[src/rtl/mem_stage.sv]
// Memory stage: data-memory access over a req/ready bus and MEM/WB bundle register.
// Stalls EX/MEM while an access is outstanding; timeouts and misalignment set a sticky error.
module mem_stage #(
  parameter int TIMEOUT = 16
) (
  input  logic        clk,
  input  logic        rst_n,
  input  logic        valid_in,
  input  logic [31:0] inst_in,
  input  logic [31:0] pc_in,
  input  logic [31:0] alu_in,
  input  logic [31:0] rs2_in,
  input  logic        memwrite_in,
  input  logic [1:0]  wbselect_in,
  input  logic        regwrite_in,
  input  logic [4:0]  dst_in,
  output logic        stall_out,
  output logic        dmem_req,
  output logic        dmem_we,
  output logic [31:0] dmem_addr,
  output logic [31:0] dmem_wdata,
  input  logic        dmem_ready,
  input  logic [31:0] dmem_rdata,
  output logic        valid_out,
  output logic [31:0] inst_out,
  output logic [31:0] pc_out,
  output logic [31:0] wbdata_out,
  output logic        regwrite_out,
  output logic [4:0]  dst_out,
  output logic        err_out
);

  localparam int CW = $clog2(TIMEOUT + 1);
  localparam logic [CW-1:0] LAST = CW'(TIMEOUT - 1);

  typedef enum logic {IDLE, BUSY} state_e;

  state_e      state_q, state_d;
  logic [CW-1:0] cnt_q, cnt_d;
  logic        req_q, req_d;
  logic        we_q, we_d;
  logic [31:0] addr_q, addr_d;
  logic [31:0] wdata_q, wdata_d;
  logic        valid_q, valid_d;
  logic [31:0] inst_q, inst_d;
  logic [31:0] pc_q, pc_d;
  logic [31:0] wb_q, wb_d;
  logic        rw_q, rw_d;
  logic [4:0]  dst_q, dst_d;
  logic        err_q, err_d;
  logic        stall;
  logic        mem_op;
  logic        aligned;

  function automatic logic [31:0] wb_sel(
    input logic [1:0]  sel,
    input logic [31:0] alu,
    input logic [31:0] rdata,
    input logic [31:0] pc
  );
    unique case (sel)
      2'b00:   wb_sel = alu;
      2'b01:   wb_sel = rdata;
      2'b10:   wb_sel = pc + 32'd4;
      default: wb_sel = 32'd0;
    endcase
  endfunction

  assign mem_op  = valid_in & (memwrite_in | (wbselect_in == 2'b01));
  assign aligned = (alu_in[1:0] == 2'b00);

  always_comb begin
    state_d = state_q;
    cnt_d   = cnt_q;
    req_d   = req_q;
    we_d    = we_q;
    addr_d  = addr_q;
    wdata_d = wdata_q;
    valid_d = 1'b0;
    inst_d  = inst_q;
    pc_d    = pc_q;
    wb_d    = wb_q;
    rw_d    = 1'b0;
    dst_d   = dst_q;
    err_d   = err_q;
    stall   = 1'b0;
    unique case (state_q)
      IDLE: begin
        if (mem_op && aligned) begin
          stall   = 1'b1;
          req_d   = 1'b1;
          we_d    = memwrite_in;
          addr_d  = alu_in;
          wdata_d = rs2_in;
          cnt_d   = '0;
          state_d = BUSY;
        end else begin
          inst_d = inst_in;
          pc_d   = pc_in;
          dst_d  = dst_in;
          if (mem_op) begin
            valid_d = 1'b1;
            wb_d    = 32'd0;
            err_d   = 1'b1;
          end else begin
            valid_d = valid_in;
            wb_d    = wb_sel(wbselect_in, alu_in, dmem_rdata, pc_in);
            rw_d    = valid_in & regwrite_in;
          end
        end
      end
      BUSY: begin
        if (dmem_ready || cnt_q == LAST) begin
          req_d   = 1'b0;
          we_d    = 1'b0;
          cnt_d   = '0;
          state_d = IDLE;
          valid_d = 1'b1;
          inst_d  = inst_in;
          pc_d    = pc_in;
          dst_d   = dst_in;
          if (dmem_ready) begin
            wb_d = wb_sel(wbselect_in, alu_in, dmem_rdata, pc_in);
            rw_d = regwrite_in;
          end else begin
            wb_d  = 32'd0;
            err_d = 1'b1;
          end
        end else begin
          cnt_d = cnt_q + CW'(1);
          stall = 1'b1;
        end
      end
      default: state_d = IDLE;
    endcase
  end

  always_ff @(posedge clk or negedge rst_n) begin
    if (!rst_n) begin
      state_q <= IDLE;
      cnt_q   <= '0;
      req_q   <= 1'b0;
      we_q    <= 1'b0;
      addr_q  <= '0;
      wdata_q <= '0;
      valid_q <= 1'b0;
      inst_q  <= '0;
      pc_q    <= '0;
      wb_q    <= '0;
      rw_q    <= 1'b0;
      dst_q   <= '0;
      err_q   <= 1'b0;
    end else begin
      state_q <= state_d;
      cnt_q   <= cnt_d;
      req_q   <= req_d;
      we_q    <= we_d;
      addr_q  <= addr_d;
      wdata_q <= wdata_d;
      valid_q <= valid_d;
      inst_q  <= inst_d;
      pc_q    <= pc_d;
      wb_q    <= wb_d;
      rw_q    <= rw_d;
      dst_q   <= dst_d;
      err_q   <= err_d;
    end
  end

  // Gated so the stall is 0 while reset is held
  assign stall_out    = rst_n & stall;
  assign dmem_req     = req_q;
  assign dmem_we      = we_q;
  assign dmem_addr    = addr_q;
  assign dmem_wdata   = wdata_q;
  assign valid_out    = valid_q;
  assign inst_out     = inst_q;
  assign pc_out       = pc_q;
  assign wbdata_out   = wb_q;
  assign regwrite_out = rw_q;
  assign dst_out      = dst_q;
  assign err_out      = err_q;

endmodule

[config.mk]
export PLATFORM = asap7
export DESIGN_NAME = mem_stage
export DESIGN_NICKNAME = d
export VERILOG_FILES = /design/src/rtl/mem_stage.sv
export SDC_FILE = /design/constraint.sdc
export NUM_CORES = 1
export LEC_CHECK = 0
export ABC_AREA = 0
export BUFFER_PORTS_ARGS = -buffer_cell BUFx3_ASAP7_75t_R
export CAP_MARGIN = 0
export CORE_MARGIN = 2
export CORE_UTILIZATION = 30
export CORNER = TC
export DETAILED_ROUTE_END_ITERATION = 16
export GPL_ROUTABILITY_DRIVEN = 0
export SLEW_MARGIN = 20
export SYNTH_ARGS = -nofsm -noshare
export SYNTH_HDL_FRONTEND = slang
export SYNTH_SLANG_ARGS = --single-unit
[constraint.sdc]
# times in ps, capacitances in fF
create_clock -name clk -period 320 [get_ports clk]
set_input_delay 0 -clock clk [delete_from_list [all_inputs] [get_ports clk]]
set_output_delay 0 -clock clk [all_outputs]
set_load 10 [all_outputs]
==> summary.txt, run 1 <==
Logic synthesis
  • Post-synthesis xor/xnor area fraction: 3.45%
  • Compound-cell area share of the yosys netlist: 18.9%
  • Post-synthesis adder-cell area fraction: 0%
  • Top FF cell, synth: DFFASRHQNx1
  • Largest area contributor in the netlist: DFFASRHQNx1
  • Flops & latches, synth: 176
  • Largest family of logic cells by synthesized area: compound AO/OA/AOI/OAI gates
  • Mapped Area: 127 sq um
  • Cells after Synth: 891
  • Ys Warns: 1
  • Simple-gate share of the synthesized area: 16.3%
  • Synth cell types: 36
  • Synth async-reset ratio: 100%
  • Most frequent cells after synthesis: DFFASRHQNx1, INVx1, AO21x1
  • Avg Cell Area, Syn: 0.143 sq um
  • Post-synth top area share: 52.4%
  • Ranking of synthesized cells by area: DFFASRHQNx1, AO21x1, AND2x2
  • Seq/Total Area, Yosys: 52.4%

Setup path
  • FF-to-FF Start: state_q
  • Kind of start point of the critical path: register
  • Worst-path fanout max: 66
  • Reg2reg setup slack: 3 ps
  • R2r endpoint: dmem_wdata[0]
  • Worst R2R Path Depth: 6
  • WP data required: 389 ps
  • Crit Path Category: register to register
  • Crit path DAT: 386 ps
  • Crit path capture: dmem_wdata[0]
  • Crit. End Element: register
  • CP startpoint: state_q

Timing
  • Layout Skew: 5.87 ps
  • Setup TNS: 0 ps
  • Max Fclk: 3.15 GHz
  • Slew @ Worst Pin: 225 ps
  • Fraction of the cycle the final worst path needs: 99.1%
  • Post-layout min period: 317 ps
  • Final Hold Viols: 0
  • Worst relative slew slack: 29.6%
  • Final Max Slew Viols: 0
  • Endpoints failing setup: 0
  • RSZ-0062 raised after global routing: yes

Status
  • Status: finished clean

Hold path
  • Hold Path Class: primary input to async pin

Detailed routing
  • Vias: 13.5k
  • Wirelength, routed: 4880 um
  • Post-route ant nets: 0
  • # DRC: 0
  • WL/cell: 2.20 um
  • DR vias/cell: 6.07
  • DR pass1 iterations: 4
  • DRT iter0 DRCs: 253

Clock tree
  • Clock latency on the worst-skew pair: 89 ps
  • CTS max path bufs: 2
  • Root buf cell: BUFx4
  • Clock slew at reported path FFs: 18 ps
  • Clock tree sinks: 176
  • Num CTS Buffers: 17
  • TritonCTS clock tree: built
  • # H-tree levels: 4

Die
  • Initial Util: 30.6%
  • I/O pin count: 344
  • Site row count: 75
  • Die X: 24.6 um
  • Core Area: 416 sq um
  • Overall die height: 24.6 um
  • Die ar.: 605 sq um

Global routing
  • Aggregate global routing overflow: 0
  • First-pass GRT wire length: 6480 um
  • Largest net degree at the start of global routing: 92
  • Vias in the first global route: 11.0k
  • GRT Total Usage: 8.64%

Job
  • Max cap viols: 0

Final layout
  • Layout fillers: 2053
  • Fraction of layout cells with a size suffix above 1: 61.9%
  • Synthesis-to-finish area growth: 75.0%
  • Nets: 2228
  • Antenna diodes: 0

Power and ir drop
  • PnR Total Power: 2.28 mW
  • Pwr dens: 10300 nW/um^2
  • Leakage power: 182 nW
  • VDD IR-drop max: 0.00395 V

Place
  • Dpl hpwl: 3220 um
  • # port buffers: 343
registers in the layout (all words and copies together) (netlist names), 5 cells and up:
signal and flops:
cnt_q 5, pc_out 32, dmem_wdata 32, dmem_addr 32, dst_out 5, inst_out 32
wbdata_out 32
cells by family (layout without fill, tap and decap cells):
logic type                after synthesis  count (layout)
AOI/OAI and AO/OA                     241             241
and+or+nand+nor                       224             224
DFF                                   176             176
buffers and inverters                 222            1223
other                                   1             176
xor gates and xnor gates               27              27
how the worst min path moves through the flow:
| stage | depth (start not counted) | endpoint | slack [ps] | from |
|---|---|---|---|---|
| 6_report | 5 | dmem_wdata[27] | 3 | rst_n |
| 2_1_floorplan | 0 | cnt_q[0] | -21 | rst_n |
| 3_3_place_gp | 1 | dmem_addr[11] | 12 | rst_n |
| 4_1_cts | 3 | dmem_addr[25] | -57 | alu_in[25] |
| 3_5_place_dp | 1 | dmem_addr[13] | 12 | rst_n |
| 5_1_grt | 6 | pc_out[20] | 0.1 | pc_in[20] |
per-layer routing:
| metal | routed length [um] | track usage (%) | vias to the layer above |
|---|---|---|---|
| M1 | - | - | 4995 |
| M2 | 1600 | 17.4 | 7265 |
| M3 | 2380 | 16.5 | 954 |
| M4 | 581 | 3.97 | 236 |
| M5 | 319 | 4.80 | 0 |
| M6 | 0 | 0 | 0 |
| M7 | 0 | 0 | - |
area by class of cell:
class	count	area [sq um]	share of cell area, %
clock buffer	25	4.72	2.12
clock inverter	6	0.539	0.242
inverter	178	7.86	3.53
multi-input combinational	492	50.6	22.7
sequential	176	66.7	29.9
tap	150	4.37	1.96
tie	176	7.70	3.46
timing repair buffer	1014	80.3	36.0
metrics by stage:
step | area (sq um) | hold slack (ps) | worst slack [ps] | instances | utilization, %
6_report | 223 | 3.17 | 2.72 | 2217 | 53.6
5_1_grt | 223 | 0.110 | -6.19 | 2217 | 53.6
4_1_cts | 197 | -56.9 | 0.889 | 1886 | 47.4
3_5_place_dp | 168 | 12.1 | 18.3 | 1533 | 40.4
3_3_place_gp | 168 | 12.3 | 21.6 | 1533 | 40.4
2_1_floorplan | 135 | -21.2 | 25.4 | 1066 | -
cell usage in the layout, fill, tap and decap left out, drive strengths merged:
cell       synthesis  final
OA22               1      1
NAND3              1      1
AND2             161    161
AND5               6      6
AOI21              3      3
DFFASRHQN        176    176
OR2                8      8
AO22              26     26
OA211              2      2
NOR2               7      7
XNOR2              7      7
AND3              14     14
BUF               44   1039
AND4              17     17
TIEHI              1    176
INV              178    184
NAND2              8      8
OA21              13     13
AO32               8      8
XOR2              20     20
OR3                2      2
AO21             171    171
OAI21              6      6
AO222             11     11
report_power, final:
group          switching [mW]  total, mW  internal (mW)
combinational           0.624       1.06          0.434
clock                   0.256      0.564          0.309
sequential             0.0293      0.662          0.633
timing repair:
| item | in CTS | in global routing |
|---|---|---|
| hold buffers | 317 | 327 |
| setup endpoints to repair | 1 | 51 |
| setup buffers | 5 | 3 |
| pin swaps | 2 | 19 |
| hold endpoints to repair | 317 | 129 |
| gates cloned | 0 | 1 |
| gates resized for setup | 3 | 30 |
critical path: stages (launching register included):
cell and delay, ps:
DFFASRHQNx1 75, AND4x2 51, BUFx6f 36, AND2x2 41, BUFx2 19, AO21x1 16
BUFx2 19
No activity file was read; power rests on OpenSTA's default activity.
==> inputs of run 2 (changes only) <==
--- a/config.mk
+++ b/config.mk
@@ -9,10 +9,11 @@
 export BUFFER_PORTS_ARGS = -buffer_cell BUFx3_ASAP7_75t_R
 export CAP_MARGIN = 0
 export CORE_MARGIN = 2
-export CORE_UTILIZATION = 30
+export CORE_UTILIZATION = 52
 export CORNER = TC
 export DETAILED_ROUTE_END_ITERATION = 16
 export GPL_ROUTABILITY_DRIVEN = 0
+export PLACE_DENSITY = 0.82
 export SLEW_MARGIN = 20
 export SYNTH_ARGS = -nofsm -noshare
 export SYNTH_HDL_FRONTEND = slang
==> summary.txt, run 2 (synthesis gave the netlist of run 1 again) <==
Status
  • Status: complete, but fails checks
  • Failing checks: negative setup slack

Job
  • Max cap viols: 0 (unchanged)

Die
  • Overall die height: 19.6 um (-20%)
  • I/O pin count: 344 (unchanged)
  • Die ar.: 386 sq um (-36%)
  • Initial Util: 53.2% (+23 points)
  • Site row count: 57 (-24%)
  • Core Area: 239 sq um (-42%)
  • Die X: 19.6 um (-20%)

Final layout
  • Synthesis-to-finish area growth: 71.1%
  • Most frequent cells in the layout: BUFx2, BUFx3, INVx1, DFFASRHQNx1, TIEHIx1
  • Utilization after layout: 91.0% (+37 points)
  • Leading cell type in the layout, fill and taps excluded: BUFx2
  • Layout fillers: 707 (-66%)
  • Fraction of layout cells with a size suffix above 1: 61.1% (-0.85 points)
  • Antenna diodes: 0 (unchanged)
  • Final Instance Area: 218 sq um (-2.2%)
  • Final Non-Filler Cells: 2136 (-3.7%)
  • Nets: 2182 (-2.1%)

Global routing
  • Aggregate global routing overflow: 0 (unchanged)
  • Vias in the first global route: 11.5k (+4.3%)
  • GRT Total Usage: 13.5% (+4.9 points)
  • First-pass GRT wire length: 6540 um (+0.88%)
  • Largest net degree at the start of global routing: 70 (-24%)

Detailed routing
  • M3 Wirelength: 2920 um (+23%)
  • Routed length on M4: 842 um (+45%)
  • # DRC: 0 (unchanged)
  • Wirelength, routed: 5610 um (+15%)
  • WL/cell: 2.62 um (+19%)
  • Post-route ant nets: 0 (unchanged)
  • DR pass1 iterations: 4 (unchanged)
  • DRT iter0 DRCs: 428 (+69%)
  • Routed length on M2: 1310 um (-18%)
  • Vias: 14.3k (+6.6%)
  • DR vias/cell: 6.71 (+11%)

Timing
  • Slew @ Worst Pin: 132 ps (-93.5 ps)
  • Final Hold Viols: 0 (unchanged)
  • Endpoints failing setup: 54 (+54)
  • Post-layout min period: 351 ps (+34.2 ps)
  • Setup WS post-layout: -31.5 ps (-34.2 ps)
  • Setup TNS: -976 ps (-976 ps)
  • Final Max Slew Viols: 0 (unchanged)
  • Fraction of the cycle the final worst path needs: 110% (+11 points)
  • Max Fclk: 2.85 GHz (-9.7%)
  • Worst relative slew slack: 58.8% (+29 points)
  • Layout Skew: 8.25 ps (+2.38 ps)
  • Hold slack: 0.167 ps (-3.00 ps)

Setup path
  • WP buf/inv: 2 (-1)
  • CP startpoint: cnt_q[1]
  • Reg2reg setup slack: -31 ps (-34 ps)
  • Crit path DAT: 418 ps (+32 ps)
  • Crit-path leading delay family: simple AND/OR/NAND/NOR gates
  • Critical-path cell list: OR3x1, OR2x2, OA21x2, NOR2x2, BUFx3, BUFx12f, AND2x2, AO21x1
  • WP data required: 386 ps (-2 ps)
  • FF-to-FF Start: cnt_q[1]
  • Kind of start point of the critical path: register
  • CP max stage cell: DFFASRHQNx1
  • Worst-path fanout max: 69 (+4.5%)
  • Crit. End Element: register
  • Crit Path Category: register to register
  • Max incr delay on CP: 66 ps (-9 ps)

Power and ir drop
  • Seq pwr share: 29.6% (+0.6 points)
  • Logic pwr share: 46.5% (+0.2 points)
  • VDD IR-drop max: 0.00590 V (+49%)
  • Internal: 1.30 mW (-5.6%)
  • Leakage power: 176 nW (-3.2%)
  • PnR Total Power: 2.26 mW (-1.2%)
  • Switching share of power: 42.5% (+2.7 points)
  • Clk pwr share: 23.9% (-0.8 points)
  • Pwr dens: 10400 nW/um^2 (+1.0%)
  • Switch Pwr: 0.959 mW (+5.6%)

Clock tree
  • Clock tree sinks: 176 (unchanged)
  • Clock latency on the worst-skew pair: 88 ps (about the same)
  • CTS max path bufs: 2 (unchanged)
  • Root buf cell: BUFx4
  • Clock slew at reported path FFs: 19 ps (about the same)
  • Num CTS Buffers: 17 (unchanged)
  • TritonCTS clock tree: built
  • # H-tree levels: 4 (unchanged)

Hold path
  • Hold Path Class: primary input to register
  • Hold_sp: inst_in[2]

Place
  • Post-DP Area: 167 sq um (-0.43%)
  • Setup WS pre-CTS: 6.00 ps (-12.3 ps)
  • Cells after DPL: 1500 (-2.2%)
  • # port buffers: 343 (unchanged)
  • Dpl hpwl: 2970 um (-7.7%)
## run 2: cell types whose count changed in the layout (fill, tap and decap cells not counted), sizes merged
cell and change:
BUF -52, INV +3, CKINVDC +4
## run 2: metal layers
metal	vias up	part of all wire [%]	GRT usage (%)
M1	4902	-	-
M3	1718	52	28.3
M5	6	9.2	6.75
M6	6	0.018	0
M2	7305	23	25.5
M4	394	15	5.62
M7	-	0.25	0.190
## run 2: final timing paths
kind,end,cells past startpoint
worst min-delay path,inst_out[2],6
worst max-delay path,inst_out[19],8
worst max register to register,inst_out[19],8
min in group asynchronous,wbdata_out[31],7
max in group asynchronous,dmem_addr[12],9
worst min register to register,err_out,1
## run 2: layout make-up
type                    count  area [sq um]  area share, %
repair buffers            967          77.0           35.3
well taps                 114          3.32           1.53
clock inverters            12          2.06          0.943
multi-input cells         492          49.5           22.7
inverters                 178          7.89           3.62
tie cells                 176          7.70           3.53
clock buffers              20          3.69           1.69
repair inverters            1        0.0875         0.0401
flip-flops and latches    176          66.7           30.6
## run 2: worst reg2reg max path: stages, from the launching register on
cell and delay [ps]:
DFFASRHQNx1 66, OR3x1 37, OR2x2 26, OA21x2 29, NOR2x2 18, BUFx3 28, BUFx12f 25, AND2x2 81
AO21x1 19
## run 2: what timing repair did
item,in CTS,in global routing
cloned,1,0
setup buffers,5,3
pin swaps,1,1
resized for setup,7,4
setup endpoints to repair,1,67
hold buffers,308,285
hold endpoints to repair,350,127
## run 2: power by group through the flow
stage	registers, mW	clock network, mW	logic [mW]
after floorplan	0.673	0	0.595
after global placement	0.673	0	0.849
after global routing	0.672	0.551	1.07
final	0.669	0.539	1.05
after detailed placement	0.675	0	0.855
after CTS	0.662	0.529	0.949
==> inputs of run 3 (changes only) <==
--- a/config.mk
+++ b/config.mk
@@ -9,11 +9,12 @@
 export BUFFER_PORTS_ARGS = -buffer_cell BUFx3_ASAP7_75t_R
 export CAP_MARGIN = 0
 export CORE_MARGIN = 2
-export CORE_UTILIZATION = 52
+export CORE_UTILIZATION = 56
 export CORNER = TC
+export CTS_CLUSTER_DIAMETER = 40
 export DETAILED_ROUTE_END_ITERATION = 16
 export GPL_ROUTABILITY_DRIVEN = 0
-export PLACE_DENSITY = 0.82
+export PLACE_DENSITY = 0.88
 export SLEW_MARGIN = 20
 export SYNTH_ARGS = -nofsm -noshare
 export SYNTH_HDL_FRONTEND = slang
==> constraint.sdc (replaced) <==
# times in ps, capacitances in fF
create_clock -name clk -period 445 [get_ports clk]
set_input_delay 0 -clock clk [delete_from_list [all_inputs] [get_ports clk]]
set_output_delay 0 -clock clk [all_outputs]
set_load 10 [all_outputs]
==> summary.txt, run 3 (synthesis gave the netlist of run 1 again) <==
Final layout
  • Leading cell type in the layout, fill and taps excluded: BUFx2
  • Final Instance Area: 215 sq um (-1.1%)
  • Layout fillers: 357 (-50%)
  • Synthesis-to-finish area growth: 69.2%
  • Nets: 2161 (-0.96%)
  • Final Non-Filler Cells: 2111 (-1.2%)
  • Antenna diodes: 0 (unchanged)
  • Fraction of layout cells with a size suffix above 1: 60.7% (-0.41 points)
  • Utilization after layout: 96.7% (+5.6 points)
  • Most frequent cells in the layout: BUFx2, BUFx3, INVx1, DFFASRHQNx1, TIEHIx1

Clock tree
  • # H-tree levels: 4 (unchanged)
  • Num CTS Buffers: 17 (unchanged)
  • Clock slew at reported path FFs: 22 ps (+3 ps)
  • Clock latency on the worst-skew pair: 88 ps (about the same)
  • TritonCTS clock tree: built
  • PostCTS Resize Cnt: 0 (-7)
  • Clock tree sinks: 176 (unchanged)
  • # hold bufs at CTS: 307 (-0.32%)
  • Root buf cell: BUFx4
  • CTS max path bufs: 2 (unchanged)
  • Setup Fix Bufs, Post-CTS: 0 (-5)

Die
  • Die ar.: 364 sq um (-5.7%)
  • I/O pin count: 344 (unchanged)
  • Site row count: 55 (-3.5%)
  • Core Area: 223 sq um (-6.9%)
  • Initial Util: 57.1% (+3.9 points)
  • Die X: 19.1 um (-2.9%)
  • Overall die height: 19.1 um (-2.9%)

Timing
  • Layout Skew: 6.83 ps (-1.42 ps)
  • Final Hold Viols: 1 (+1)
  • Setup WS post-layout: 19.3 ps (+50.8 ps)
  • Worst relative slew slack: 42.6% (-16 points)
  • Max Fclk: 2.35 GHz (-17%)
  • Fraction of the cycle the final worst path needs: 95.7% (-14 points)
  • Post-layout min period: 426 ps (+74.2 ps)
  • Final Max Slew Viols: 0 (unchanged)
  • Endpoints failing setup: 0 (-100%)
  • Slew @ Worst Pin: 184 ps (+52.0 ps)
  • RSZ-0062 raised after global routing: no
  • Setup TNS: 0 ps (+976 ps)
  • Hold slack: -0.188 ps (-0.355 ps)

Place
  • # port buffers: 343 (unchanged)
  • Setup WS pre-CTS: 85.9 ps (+79.9 ps)
  • Dpl hpwl: 2920 um (-1.9%)
  • Cells after DPL: 1482 (-1.2%)
  • Post-DP Area: 166 sq um (-0.94%)

Hold path
  • Hold Path Depth: 5 (-1)
  • Hold_sp: alu_in[19]
  • Hold Path Class: primary input to register

Setup path
  • Crit. End Element: register
  • WP buf/inv: 3 (+1)
  • Crit path DAT: 494 ps (+76 ps)
  • Worst-path fanout max: 69 (unchanged)
  • Critical path depth: 9 (+1)
  • Critical-path cell list: OR3x1, OR2x2, OA21x2, NOR2x2, BUFx3, AND2x2, BUFx2, AO21x1, BUFx2
  • CP max stage cell: BUFx3
  • Max incr delay on CP: 82 ps (+15 ps)
  • Crit Path Category: register to register
  • FF-to-FF Start: cnt_q[1]
  • Cell mode on critical path: BUFx2
  • Worst R2R Path Depth: 9 (+1)
  • CP startpoint: cnt_q[1]
  • Kind of start point of the critical path: register
  • WP data required: 513 ps (+127 ps)
  • Crit-path leading delay family: simple AND/OR/NAND/NOR gates

Global routing
  • Vias in the first global route: 11.6k (+0.96%)
  • Largest net degree at the start of global routing: 77 (+10%)
  • GRT Total Usage: 14.5% (+1.0 points)
  • First-pass GRT wire length: 6610 um (+1.1%)
  • Aggregate global routing overflow: 0 (unchanged)

Detailed routing
  • WL/cell: 3.04 um (+16%)
  • DRT iter0 DRCs: 548 (+28%)
  • DR vias/cell: 7.31 (+8.9%)
  • Wirelength, routed: 6420 um (+15%)
  • Vias: 15.4k (+7.6%)
  • Post-route ant nets: 0 (unchanged)
  • # DRC: 0 (unchanged)
  • DR pass1 iterations: 4 (unchanged)

Power and ir drop
  • VDD IR-drop max: 0.00388 V (-34%)
  • Pwr dens: 7770 nW/um^2 (-25%)
  • Leakage power: 172 nW (-1.9%)
  • PnR Total Power: 1.67 mW (-26%)

Status
  • Status: complete, but fails checks
  • Failing checks: negative hold slack

Job
  • Max cap viols: 0 (unchanged)
[run 3: cell types whose count changed in the layout (fill, tap and decap cells not counted), sizes merged]
| cell | change |
|---|---|
| CKINVDC | -1 |
| BUF | -20 |
[run 3: power breakdown]
| group | leakage (nW) | switching, mW | total (mW) | internal [mW] |
|---|---|---|---|---|
| combinational | 135 | 0.475 | 0.769 | 0.293 |
| clock | 7.73 | 0.215 | 0.419 | 0.204 |
| sequential | 29.7 | 0.0317 | 0.486 | 0.454 |
[run 3: tightest hold or removal path, cell delays in order]
cell,delay [ps]
BUFx2,15
BUFx3,16
BUFx2,20
AO21x1,20
AO222x2,28
[run 3: final cells by class]
class	instances	area, sq um	area share (%)
clock buffer	20	3.98	1.85
inverter	178	7.84	3.64
tap	110	3.21	1.49
multi-input combinational	492	49.3	22.9
timing repair buffer	947	74.8	34.7
sequential	176	66.7	31.0
tie	176	7.70	3.57
clock inverter	12	1.97	0.913
[run 3: final timing paths]
kind                       slack, ps        endpoint
max                               19    inst_out[11]
min                             -0.2  wbdata_out[19]
max reg2reg                       19    inst_out[11]
min reg2reg                       63    dmem_addr[0]
max in group asynchronous        335    dmem_addr[8]
min in group asynchronous         14    inst_out[14]
[run 3: routing by layer]
metal	wire length, um	part of all wire (%)	track usage, %	vias up
M7	0	0	0	-
M6	4	0.062	0	0
M5	651	10	7.87	6
M4	1140	18	6.35	517
M3	3270	51	31.2	2508
M2	1360	21	25.7	7531
M1	-	-	-	4860
